## src/rtl/mem_port_arbiter.sv

```systemverilog
// rtl/mem_port_arbiter.sv - shares one memory port between fetch and data requesters
module mem_port_arbiter #(
  parameter int DATA_WIDTH   = 32,
  parameter int ADDR_WIDTH   = 32,
  parameter int STARVE_LIMIT = 3,
  parameter int TIMEOUT      = 15
) (
  input  logic                  i_clk,
  input  logic                  i_rst,
  input  logic                  i_if_req,
  input  logic [ADDR_WIDTH-1:0] i_if_addr,
  output logic                  o_if_ready,
  output logic [DATA_WIDTH-1:0] o_if_rdata,
  input  logic                  i_dm_req,
  input  logic                  i_dm_rw,
  input  logic [3:0]            i_dm_sel,
  input  logic [ADDR_WIDTH-1:0] i_dm_addr,
  input  logic [DATA_WIDTH-1:0] i_dm_wdata,
  output logic                  o_dm_ready,
  output logic [DATA_WIDTH-1:0] o_dm_rdata,
  output logic                  o_mem_access,
  output logic                  o_mem_rw,
  output logic [3:0]            o_mem_sel,
  output logic [ADDR_WIDTH-1:0] o_mem_addr,
  output logic [DATA_WIDTH-1:0] o_mem_wdata,
  input  logic [DATA_WIDTH-1:0] i_mem_rdata,
  input  logic                  i_mem_ready,
  output logic                  o_timeout_err
);

  localparam int SW = (STARVE_LIMIT < 1) ? 1 : $clog2(STARVE_LIMIT + 1);
  localparam int TW = $clog2(TIMEOUT + 2);
  localparam logic [SW-1:0] SLIM  = SW'(STARVE_LIMIT);
  localparam logic [TW-1:0] TLAST = TW'((TIMEOUT > 0) ? (TIMEOUT - 1) : 0);

  typedef enum logic [1:0] {S_IDLE, S_GRANT_D, S_GRANT_I, S_RESP} state_t;

  state_t                r_state;
  state_t                w_next;
  logic                  w_pick_d;
  logic                  w_pick_i;
  logic                  w_tout;
  logic                  w_in_grant;
  logic                  w_done;
  logic                  w_starved;
  logic [DATA_WIDTH-1:0] w_rd_data;

  logic                  r_gnt_d;
  logic                  r_rw;
  logic [3:0]            r_sel;
  logic [ADDR_WIDTH-1:0] r_addr;
  logic [DATA_WIDTH-1:0] r_wdata;
  logic [DATA_WIDTH-1:0] r_if_rdata;
  logic [DATA_WIDTH-1:0] r_dm_rdata;
  logic [SW-1:0]         r_starve;
  logic [TW-1:0]         r_tcnt;
  logic                  r_timeout_err;

  assign w_in_grant = (r_state == S_GRANT_D) || (r_state == S_GRANT_I);
  assign w_starved  = (r_starve == SLIM);
  assign w_done     = w_in_grant && (i_mem_ready || w_tout);
  // A timed-out access returns zero instead of whatever is on the bus.
  assign w_rd_data  = i_mem_ready ? i_mem_rdata : '0;

  // State register
  always_ff @(posedge i_clk) begin
    if (i_rst) r_state <= S_IDLE;
    else       r_state <= w_next;
  end

  // Arbitration in IDLE, completion/timeout detection in the grant states
  always_comb begin
    w_next   = r_state;
    w_pick_d = 1'b0;
    w_pick_i = 1'b0;
    w_tout   = 1'b0;
    case (r_state)
      S_IDLE: begin
        if (i_dm_req && !(w_starved && i_if_req)) begin
          w_pick_d = 1'b1;
          w_next   = S_GRANT_D;
        end else if (i_if_req) begin
          w_pick_i = 1'b1;
          w_next   = S_GRANT_I;
        end
      end
      S_GRANT_D, S_GRANT_I: begin
        if (i_mem_ready) begin
          w_next = S_RESP;
        end else if ((TIMEOUT != 0) && (r_tcnt == TLAST)) begin
          w_tout = 1'b1;
          w_next = S_RESP;
        end
      end
      S_RESP:  w_next = S_IDLE;
      default: w_next = S_IDLE;
    endcase
  end

  // Latch the winning request; the port is driven only from these registers
  always_ff @(posedge i_clk) begin
    if (i_rst) begin
      r_gnt_d <= 1'b0;
      r_rw    <= 1'b0;
      r_sel   <= '0;
      r_addr  <= '0;
      r_wdata <= '0;
    end else if (w_pick_d) begin
      r_gnt_d <= 1'b1;
      r_rw    <= i_dm_rw;
      r_sel   <= i_dm_sel;
      r_addr  <= i_dm_addr;
      r_wdata <= i_dm_wdata;
    end else if (w_pick_i) begin
      r_gnt_d <= 1'b0;
      r_rw    <= 1'b0;
      r_sel   <= 4'hF;
      r_addr  <= i_if_addr;
      r_wdata <= '0;
    end
  end

  // Fairness counter: consecutive data grants taken while a fetch was waiting
  always_ff @(posedge i_clk) begin
    if (i_rst) begin
      r_starve <= '0;
    end else if (w_pick_d) begin
      if (!i_if_req)     r_starve <= '0;
      else if (!w_starved) r_starve <= r_starve + SW'(1);
    end else if (w_pick_i) begin
      r_starve <= '0;
    end
  end

  // Hung-memory guard: counts grant cycles without mem_ready
  always_ff @(posedge i_clk) begin
    if (i_rst)                          r_tcnt <= '0;
    else if (w_pick_d || w_pick_i)      r_tcnt <= '0;
    else if (w_in_grant && !i_mem_ready) r_tcnt <= r_tcnt + TW'(1);
  end

  // Capture read data on completion; writes leave the data register alone
  always_ff @(posedge i_clk) begin
    if (i_rst) begin
      r_if_rdata    <= '0;
      r_dm_rdata    <= '0;
      r_timeout_err <= 1'b0;
    end else begin
      if (w_done && (r_state == S_GRANT_I))          r_if_rdata <= w_rd_data;
      if (w_done && (r_state == S_GRANT_D) && !r_rw) r_dm_rdata <= w_rd_data;
      if (w_tout)                                    r_timeout_err <= 1'b1;
    end
  end

  assign o_mem_access  = w_in_grant;
  assign o_mem_rw      = r_rw;
  assign o_mem_sel     = r_sel;
  assign o_mem_addr    = r_addr;
  assign o_mem_wdata   = r_wdata;
  assign o_if_ready    = (r_state == S_RESP) && !r_gnt_d;
  assign o_dm_ready    = (r_state == S_RESP) && r_gnt_d;
  assign o_if_rdata    = r_if_rdata;
  assign o_dm_rdata    = r_dm_rdata;
  assign o_timeout_err = r_timeout_err;

endmodule

```

## config.mk

```make
export PLATFORM = ihp-sg13g2
export DESIGN_NAME = mem_port_arbiter
export DESIGN_NICKNAME = d
export VERILOG_FILES = /design/src/rtl/mem_port_arbiter.sv
export SDC_FILE = /design/constraint.sdc
export NUM_CORES = 1
export LEC_CHECK = 0
export BUFFER_PORTS_ARGS = -buffer_cell sg13g2_buf_4
export CORE_ASPECT_RATIO = 1.5
export CORE_MARGIN = 35
export CORE_UTILIZATION = 35
export CTS_CLUSTER_DIAMETER = 150
export DETAILED_ROUTE_END_ITERATION = 8
export SYNTH_ARGS = -nofsm -noshare
export SYNTH_HDL_FRONTEND = slang
export SYNTH_SLANG_ARGS = --single-unit
```

## constraint.sdc

```tcl
create_clock -name i_clk -period 1.13 [get_ports i_clk]
set_input_delay 0.0565 -clock i_clk [delete_from_list [all_inputs] [get_ports i_clk]]
set_output_delay 0.0565 -clock i_clk [all_outputs]
set_load 0.01 [all_outputs]
```

* Word level (Yosys, flattened, before mapping)
Cells that the tools add are included.
Word-level totals: output and inout port bits 137, input port bits 138, register bits after elaboration 144, word-level logic and storage cells 70
Operators by class: eq/ne operators 8, add/sub/neg operators 2, multiplexer cells 27, reduce and logical (&&, ||, !) cells 22
Operator list (count):
- $mux W32 | 5
- $mux W2 | 8
- $mux W1 | 11
- $logic_and A1 B1 Y1 | 9
- $ne A3 B3 Y1 const B | 3
- $mux W4 | 2
- $eq A2 B2 Y1 const B | 3
- $pmux W2 S3 | 1
- $add A5 B1 Y5 const B | 1
- $eq A5 B4 Y1 const B | 1
- $logic_not A1 Y1 | 4
- $reduce_and A2 Y1 | 2
- $reduce_or A2 Y1 | 2
- $logic_or A1 B1 Y1 | 3
- $add A2 B1 Y2 const B | 1
- $eq A2 B1 Y1 const B | 1
- $logic_not A2 Y1 | 1
- $reduce_bool A2 Y1 | 1

* Logic depth before layout (Yosys ltp)
Gate-level depths: netlist of the first run.
word-level depth 8, depth in mapped cells 8, mapped depth without buffers 4

* Worst setup path after synthesis of the first run
OpenSTA, ideal clock, no wires.
kind reg-to-reg, start point reg r_state[1], end point reg r_addr[18], in the netlist o_mem_addr[18], setup time 136 ps, cell stages (with the launch flop) 9, path slack 106 ps, arrival 888 ps, data required time 994 ps, buffers on the path 4, clock period less this slack 1024 ps, cells stage by stage dfrbpq_1 -> buf_16 -> nor2_2 -> and3_1 -> buf_8 -> buf_16 -> buf_16 -> nor3_2 -> nor4_2
Between the ends: longest elaborated chain between the ends 3, elaborated cells on any way between the ends 5, those cells by class mux: 3; reduce/logical: 2
Ends and longest elaborated chain:
- from (decl) | RTL line 38 | state_t r_state;
- from (signal assigned) | RTL line 68 | else r_state <= w_next;
- $logic_not A2 Y1 (*) | RTL line 77 | case (r_state)
- $mux W1 | RTL line 77
- $mux W32 / $reduce_bool A2 Y1 (equally long branches)
- to (signal assigned) | RTL line 112 | r_addr <= i_dm_addr;
- to (signal assigned) | RTL line 118 | r_addr <= i_if_addr;
- to (decl) | RTL line 51 | logic [ADDR_WIDTH-1:0] r_addr;
Every way passes the cells marked *; elsewhere a longest branch is shown, timed or not. A chain may end at the register's enable or synchronous reset.

* Worst setup path after layout of the first run
start point reg r_state[0], end point reg r_addr[3], in the netlist o_mem_addr[3]
The elaborated chain is that of the path after synthesis.

==> impl_metrics.yaml, run 1 <==
power:
  power.density_nw_per_um2: 750
  irDropWorstVdd_mv: 10.6
  leakagePower_nw: 1010
  finalPower_mw: 16.0
logic_synthesis:
  ys_warn_count: 1
  syn_area_per_cell_um2: 19.3
  synth_area_um2: 12100
  synth_cell_types: 33
  ys_seq_area_frac: 0.583
  ys_ff_latch: 144
  synthCells: 629
grt:
  grt_start_max_net_pins: 17
  grt.total_usage: 0.0781
  antenna_found_initial: 0
  first_global_vias: 7118
  grt-ovfl-total: 0
  grt_pass1_wl_um: 56600
critical_path:
  cp_cell_sequence: "nor2_2 > and3_2 > buf_2 > buf_4 > nor3_1 > nor4_1"
  crit_start: "r_state[0]"
  cpPeakStageDelay_ns: 0.19
  critPathBufInv: 2
  worstReg2RegStart: "r_state[0]"
  critical_path_required_ns: 1.35
  start_kind: "flop"
  slowest_stage: "dfrbpq_1"
  crit_arrival_ns: 1.31
  crit_path_max_fanout: 8
  path_class: "reg2reg"
  cpLargestDelayFamily: "simple AND/OR/NAND/NOR gates"
  end_kind: "flop"
clock_tree:
  cts_buffers: 49
  cts-htree-levels: 5
  cts_buffer_depth: 3
  cts_tree: "done"
  clkSlewWorstSetupHoldPaths_ns: 0.03
  root_buffer: "buf_8"
  cts_sinks: 144
  clk_latency_ns: 0.37
sta:
  worst_pin_slew_ns: 0.244
  setup_viol: 0
  period_minus_slack_ns: 1.09
  hold-worst-slack_ns: 0.238
  period_share: 0.962
  tns_ns: 0
  max_freq_mhz: 919
  slew_headroom: 0.903
  hold_viol_final: 0
  setup_slack_ns: 0.0424
  finalClockSkew_ns: 0.00792
  drv_fanout: 1
  slew_viol_final: 0
  grt_setup_unrepaired: "true"
final_layout:
  fill_cells: 1571
  nets: 1426
  mostFrequentLayoutCell: "buf_4"
  fin_util: 0.632
  drive_above_1_share: 0.338
  final_cell_mix: "buf_4, tiehi, dfrbpq_1, dlygate4sd3_1, nor2_1"
  regArea_um2: 7060
  stdcell_area_um2: 21400
  antennaDiodeCount: 0
  layout.cells.non_filler: 1302
  area_growth_syn_to_layout_pct: 76.6
  multi_input_area_um2: 4220
outcome:
  violations: "fanout limit"
  outcome: "complete, but fails checks"
drt:
  antenna_left: 0
  first_pass_iters: 4
  avgViaCountPerCell: 5.20
  vias: 6765
  drc_errors: 0
  drtIter0Drc: 360
  wirelength_um: 39800
  wl_per_cell_um: 30.6
placed_design:
  dp_cells: 1096
  hpwl_um: 29600
  placed_cell_area_um2: 17400
  portBuffers: 274
  gp_congestion: 0.572
  post-place-ws_ns: 0.0326
hold_path:
  worstHoldPathType: "in2reg"
  hold_start: "i_mem_rdata[3]"
die:
  start_util: 0.358
  die_h_um: 298
  ioPinCount: 275
  dieWidth_um: 222
  num_rows: 59
  tap_cells: 0
  die_area_um2: 66100
  coreArea_um2: 33800
job:
  maxCapViolCount: 0
Yosys cell counts, drive strengths merged:
cell      n  area share
tiehi     1     0.00060
nor2b     3      0.0022
or2       1     0.00090
dfrbpq  144        0.58
nand3     2      0.0015
nor3     39       0.035
a221oi    1      0.0012
nand4     1     0.00090
buf      54       0.069
and3      3      0.0031
a21oi    39       0.030
xnor2     6      0.0072
and2     33       0.025
a22oi    34       0.030
a21o     33       0.035
o21ai    33       0.025
inv       6      0.0052
nor4     35       0.042
nand2    35       0.026
nand2b    4      0.0034
nor2    122       0.073
kinds of logic (layout without fill, tap and decap cells):
logic type,Yosys count,count (layout),share of synthesized area
other cells,1,144,0.000599
compound gates,140,140,0.121
buf+inv,60,590,0.0746
simple gates,278,278,0.214
flops,144,144,0.583
xor+xnor,6,6,0.00719
final cells by class:
type                    count  area share
repair buffers            519       0.347
flip-flops and latches    144       0.330
multi-input cells         424       0.197
clock buffers              49      0.0703
tie cells                 144      0.0489
clock inverters            16     0.00407
inverters                   6     0.00297
power breakdown:
part	switching, mW	internal, mW
Sequential	0.145	7.40
Combinational	1.07	1.29
Clock	1.90	4.24
flip-flops by register name, indices dropped and copies added, names as in the netlist, 2 cells and up:
register / cells
o_dm_rdata: 32
o_if_rdata: 32
o_mem_addr: 32
o_mem_sel: 4
o_mem_wdata: 32
r_starve: 2
r_state: 2
r_tcnt: 5
layer usage:
metal	up-vias	global-route usage	wire, µm	share of wire
Metal1	3482	-	-	-
Metal2	3148	0.196	21400	0.54
Metal3	135	0.117	16800	0.42
Metal4	0	0.00712	1600	0.040
Metal5	-	0	0	0
worst reg2reg max path: stages, from the launching register on:
cell      delay (ns)
dfrbpq_1        0.19
nor2_2          0.10
and3_2          0.18
buf_2           0.13
buf_4           0.15
nor3_1          0.05
nor4_1          0.15
worst paths after layout:
check	endpoint	slack, ns	cells past startpoint
max reg2reg	o_mem_addr[3]	0.04	6
min reg2reg	o_timeout_err	0.28	2
min	o_dm_rdata[3]	0.24	4
max	o_mem_addr[3]	0.04	6
timing repair:
action / 4_1_cts / 5_1_grt
pin swaps: 1 / 7
hold buffers: 138 / 0
endpoints found under the hold margin: 140 / 0
setup endpoints to repair: 3 / 106
resized for setup: 2 / 28
setup buffers: 1 / 3
No activity file was read; power rests on OpenSTA's default activity.
==> run 2, diff against run 1 <==
RECOVER_POWER = 100   (was default)
==> run 2 against run 1 <==
  * The run still ends with fanout limit unresolved
  * Fmax fell by 1.6%
  * Register-to-register slack worse by 0.02 ns
  * Total power decreased by 1.4%
  * Sequential power hardly changed
  * Via count increased by 1.2%
  * Hold slack got worse by 0.0024 ns
  * Final cell count unchanged
  * Global-route usage is the same
  * Wire length increased by 0.15%
  * Clock power hardly changed
  * Critical path depth unchanged
  * Setup slack got worse by 0.018 ns
==> impl_metrics.yaml, run 2 (synthesized netlist as in run 1, its figures left out) <==
clock_tree:
  cts_tree: "done"
  cts-htree-levels: 5
  cts_sinks: 144
  root_buffer: "buf_8"
  clkSlewWorstSetupHoldPaths_ns: 0.03
  clk_latency_ns: 0.37
  cts_buffer_depth: 3
  cts_buffers: 49
critical_path:
  cp_cell_sequence: "nor2_2 > and3_2 > buf_2 > buf_4 > nor3_1 > nor4_2"
  cpLargestDelayFamily: "simple AND/OR/NAND/NOR gates"
  start_kind: "flop"
  cpPeakStageDelay_ns: 0.19
  critPathBufInv: 2
  path_class: "reg2reg"
  end_kind: "flop"
  critical_path_required_ns: 1.35
  worstReg2RegStart: "r_state[0]"
  reg2reg_depth: 6
  r2r-end: "o_mem_addr[30]"
  slowest_stage: "dfrbpq_1"
  crit_path_max_fanout: 8
  regToRegSetupSlack_ns: 0.02
  crit_arrival_ns: 1.33
sta:
  worst_pin_slew_ns: 0.250
  period_minus_slack_ns: 1.11
  setup_viol: 0
  slew_viol_final: 0
  hold-worst-slack_ns: 0.235
  period_share: 0.978
  grt_setup_unrepaired: "true"
  slew_headroom: 0.900
  max_freq_mhz: 905
  tns_ns: 0
  drv_fanout: 1
  setup_slack_ns: 0.0248
  finalClockSkew_ns: 0.00792
  hold_viol_final: 0
grt:
  grt_pass1_wl_um: 56600
  busiest_layer: "Metal2"
  antenna_found_initial: 0
  use_metal2: 0.196
  grt-ovfl-total: 0
  use_metal3: 0.117
  use_metal4: 0.00712
  grt_start_max_net_pins: 17
  grt.total_usage: 0.0781
  first_global_vias: 7118
final_layout:
  antennaDiodeCount: 0
  area_growth_syn_to_layout_pct: 68.6
  nets: 1426
  fin_util: 0.604
  fill_cells: 1671
  drive_above_1_share: 0.235
  mostFrequentLayoutCell: "buf_1"
  final_cell_mix: "buf_1, buf_4, tiehi, dfrbpq_1, dlygate4sd3_1"
die:
  die_h_um: 298
  tap_cells: 0
  dieWidth_um: 222
  die_area_um2: 66100
  ioPinCount: 275
  num_rows: 59
  coreArea_um2: 33800
  start_util: 0.358
drt:
  wl_metal2_um: 21500
  antenna_left: 0
  wirelength_um: 39900
  vias: 6845
  drc_errors: 0
  first_pass_iters: 4
  avgViaCountPerCell: 5.26
  wl_metal3_um: 16800
  wl_metal4_um: 1510
  drtIter0Drc: 355
  wl_per_cell_um: 30.6
job:
  maxCapViolCount: 0
power:
  power.density_nw_per_um2: 775
  swShare: 0.196
  p_switching_mw: 3.11
  p_comb_frac: 0.136
  power_frac_clock: 0.388
  p_int_mw: 12.7
  leakagePower_nw: 1030
  p_seq_frac: 0.476
  irDropWorstVdd_mv: 10.6
placed_design:
  portBuffers: 274
  post-place-ws_ns: 0.0326
  hpwl_um: 29600
  gp_congestion: 0.572
hold_path:
  holdPathStages: 4
  hold_start: "i_mem_rdata[3]"
  worstHoldPathType: "in2reg"
  holdPathEnd: "o_dm_rdata[3]"
outcome:
  outcome: "complete, but fails checks"
  violations: "fanout limit"
run 2: through the flow:
stage / power [mW] / area, µm² / instances
3_3_place_gp: 9.52 / 17400 / 1096
2_1_floorplan: 8.51 / 13100 / 772
5_1_grt: 16.4 / 20400 / 1302
6_report: 15.8 / 20400 / 1302
4_1_cts: 16.0 / 21200 / 1300
3_5_place_dp: 9.54 / 17400 / 1096
run 2: per-layer routing:
| metal | vias up | part of all wire |
|---|---|---|
| Metal5 | - | 0 |
| Metal4 | 0 | 0.038 |
| Metal3 | 153 | 0.42 |
| Metal2 | 3207 | 0.54 |
| Metal1 | 3485 | - |
run 2: final cells by class:
class | instances | area (µm²) | area share
flip-flops and latches | 144 | 7060 | 0.346
repair buffers | 519 | 6440 | 0.316
multi-input cells | 424 | 4220 | 0.207
clock buffers | 49 | 1500 | 0.0737
tie cells | 144 | 1050 | 0.0512
clock inverters | 16 | 87.1 | 0.00427
inverters | 6 | 63.5 | 0.00311
run 2: worst register-to-register path: stages, from the launching register on:
cell and delay (ns):
dfrbpq_1 0.19, nor2_2 0.10, and3_2 0.18, buf_2 0.13
buf_4 0.15, nor3_1 0.06, nor4_2 0.15
run 2: worst max path at each step:
stage	startpoint	cells past startpoint	slack, ns	to
2_1_floorplan	r_state[1]	8	0.11	o_mem_addr[18]
3_3_place_gp	r_starve[0]	6	0.05	o_mem_addr[25]
3_5_place_dp	r_tcnt[4]	5	0.03	o_if_rdata[2]
4_1_cts	r_state[1]	4	0.008	o_if_ready
5_1_grt	r_state[1]	6	-0.03	o_mem_addr[9]
6_report	r_state[0]	6	0.02	o_mem_addr[30]
run 2: what timing repair did:
| action | 4_1_cts | 5_1_grt |
|---|---|---|
| setup endpoints to repair | 3 | 106 |
| pin swaps | 1 | 7 |
| hold buffers | 138 | 0 |
| resized for setup | 2 | 28 |
| setup buffers | 1 | 3 |
| hold endpoints to repair | 140 | 0 |
run 2: power groups by stage:
stage	combinational (mW)	sequential, mW	clock (mW)
after floorplan	0.886	7.63	0
after global placement	1.94	7.58	0
after detailed placement	1.95	7.59	0
after CTS	2.27	7.54	6.21
after global routing	2.34	7.55	6.47
final	2.15	7.52	6.14
==> run 3, diff against run 2 <==
PLACE_DENSITY = 0.57   (was default)
clock period = 1.35 ns   (was 1.13 ns; I/O delays follow)
==> run 3 against run 2 <==
  * The run still ends with fanout limit unresolved
  * Setup slack better by 0.079 ns
  * Global-route usage down 0.24 points
  * Count of clock-buffer cells in the layout unchanged
  * Cell area down 3.0%
  * Non-clock buffer count down 16
  * Hold slack better by 0.015 ns
  * Sequential cell count unchanged
  * Clock power down 17%
  * Combinational power down 25%
  * Register-to-register slack better by 0.08 ns
  * Sequential share of layout area up 1.1 points
  * Via count down 5.3%
==> impl_metrics.yaml, run 3 (synthesized netlist as in run 1, its figures left out) <==
outcome:
  outcome: "complete, but fails checks"
  violations: "fanout limit"
sta:
  grt_setup_unrepaired: "false"
  finalClockSkew_ns: 0.00654
  worst_pin_slew_ns: 0.249
  period_share: 0.923
  period_minus_slack_ns: 1.25
  setup_slack_ns: 0.104
  drv_fanout: 1
  slew_headroom: 0.901
  tns_ns: 0
  max_freq_mhz: 802
  hold_viol_final: 0
  slew_viol_final: 0
  setup_viol: 0
drt:
  drtIter0Drc: 272
  avgViaCountPerCell: 5.04
  wl_metal3_um: 18000
  vias: 6479
  wirelength_um: 38100
  drc_errors: 0
  wl_per_cell_um: 29.6
  first_pass_iters: 4
  wl_metal2_um: 19500
  antenna_left: 0
  wl_metal4_um: 516
critical_path:
  crit_path_max_fanout: 8
  start_kind: "flop"
  end_kind: "flop"
  critical_path_required_ns: 1.56
  regToRegSetupSlack_ns: 0.10
  r2r-end: "o_mem_addr[14]"
  crit_arrival_ns: 1.46
  worstReg2RegStart: "r_state[0]"
  reg2reg_depth: 6
  crit_start: "r_state[0]"
  endpoint: "o_mem_addr[14]"
  path_class: "reg2reg"
grt:
  antenna_found_initial: 0
  first_global_vias: 7089
  grt_start_max_net_pins: 17
  grt-ovfl-total: 0
  grt.total_usage: 0.0757
  grt_pass1_wl_um: 55000
final_layout:
  final_cell_mix: "buf_1, dfrbpq_1, tiehi, buf_4, dlygate4sd3_1"
  layout.cells.non_filler: 1286
  fill_cells: 1802
  stdcell_area_um2: 19800
  mostFrequentLayoutCell: "buf_1"
  area_growth_syn_to_layout_pct: 63.5
  drive_above_1_share: 0.183
  nets: 1410
  antennaDiodeCount: 0
  fin_util: 0.585
die:
  tap_cells: 0
  die_h_um: 298
  num_rows: 59
  coreArea_um2: 33800
  die_area_um2: 66100
  start_util: 0.358
  dieWidth_um: 222
  ioPinCount: 275
clock_tree:
  clk_latency_ns: 0.37
  cts_buffers: 49
  cts_buffer_depth: 3
  cts_tree: "done"
  root_buffer: "buf_8"
  clkSlewWorstSetupHoldPaths_ns: 0.03
  cts-htree-levels: 5
  cts_sinks: 144
placed_design:
  dp_cells: 1082
  hpwl_um: 30100
  portBuffers: 274
  placed_cell_area_um2: 17100
  gp_congestion: 0.582
  post-place-ws_ns: 0.141
job:
  maxCapViolCount: 0
power:
  leakagePower_nw: 1040
  power.density_nw_per_um2: 658
  irDropWorstVdd_mv: 8.18
hold_path:
  worstHoldPathType: "in2reg"
run 3: cell count changes in the layout (fill, tap and decap cells not counted), moves of 7 or more:
cell    change
nor4_2     -12
buf_2      -14
buf_4      -24
nor4_1     +12
buf_8       -7
buf_1      +28
run 3: routing by layer:
metal | up-vias | share of wire | GRT usage
Metal2 | 2952 | 0.51 | 0.182
Metal3 | 76 | 0.47 | 0.126
Metal1 | 3449 | - | -
Metal5 | - | 0.000079 | 0
Metal4 | 2 | 0.014 | 0
run 3: critical path, cell delays in order, from the launching register on:
cell	delay [ns]
dfrbpq_1	0.21
nor2_2	0.13
and3_1	0.26
buf_8	0.14
buf_1	0.12
nor3_1	0.06
nor4_1	0.16
run 3: repair_timing:
| item | 4_1_cts | 5_1_grt |
|---|---|---|
| setup buffers | 1 | 0 |
| hold buffers | 138 | 0 |
| setup endpoints to repair | 1 | 0 |
| gates resized for setup | 0 | 0 |
| endpoints found under the hold margin | 138 | 0 |
run 3: final cells by class:
cell class                 count  area [µm²]  share of cell area
clock buffer                  49        1500              0.0760
clock inverter                16        87.1             0.00440
inverter                       6        58.1             0.00293
multi-input combinational    424        4030               0.204
sequential                   144        7050               0.356
tie                          144        1050              0.0528
timing repair buffer         503        6020               0.304
run 3: metrics by stage:
stage               power, mW  hold slack (ns)
floorplan                7.13            0.166
global placement         7.93            0.241
detailed placement       7.94            0.241
CTS                      13.3            0.207
global route             13.5            0.210
finish                   13.0            0.250
run 3: worst min path at each step:
stage	startpoint	end	slack, ns	cells after the start
2_1_floorplan	i_mem_rdata[10]	o_dm_rdata[10]	0.17	2
3_3_place_gp	i_mem_rdata[11]	o_dm_rdata[11]	0.24	3
3_5_place_dp	i_mem_rdata[11]	o_dm_rdata[11]	0.24	3
4_1_cts	i_mem_rdata[18]	o_dm_rdata[18]	0.21	4
5_1_grt	i_mem_rdata[16]	o_dm_rdata[16]	0.21	4
6_report	i_mem_rdata[4]	o_dm_rdata[4]	0.25	4
run 3: power by group:
part	total, mW	switching [mW]	internal [mW]
Sequential	6.29	0.104	6.19
Clock	5.11	1.56	3.55
Combinational	1.62	0.828	0.794
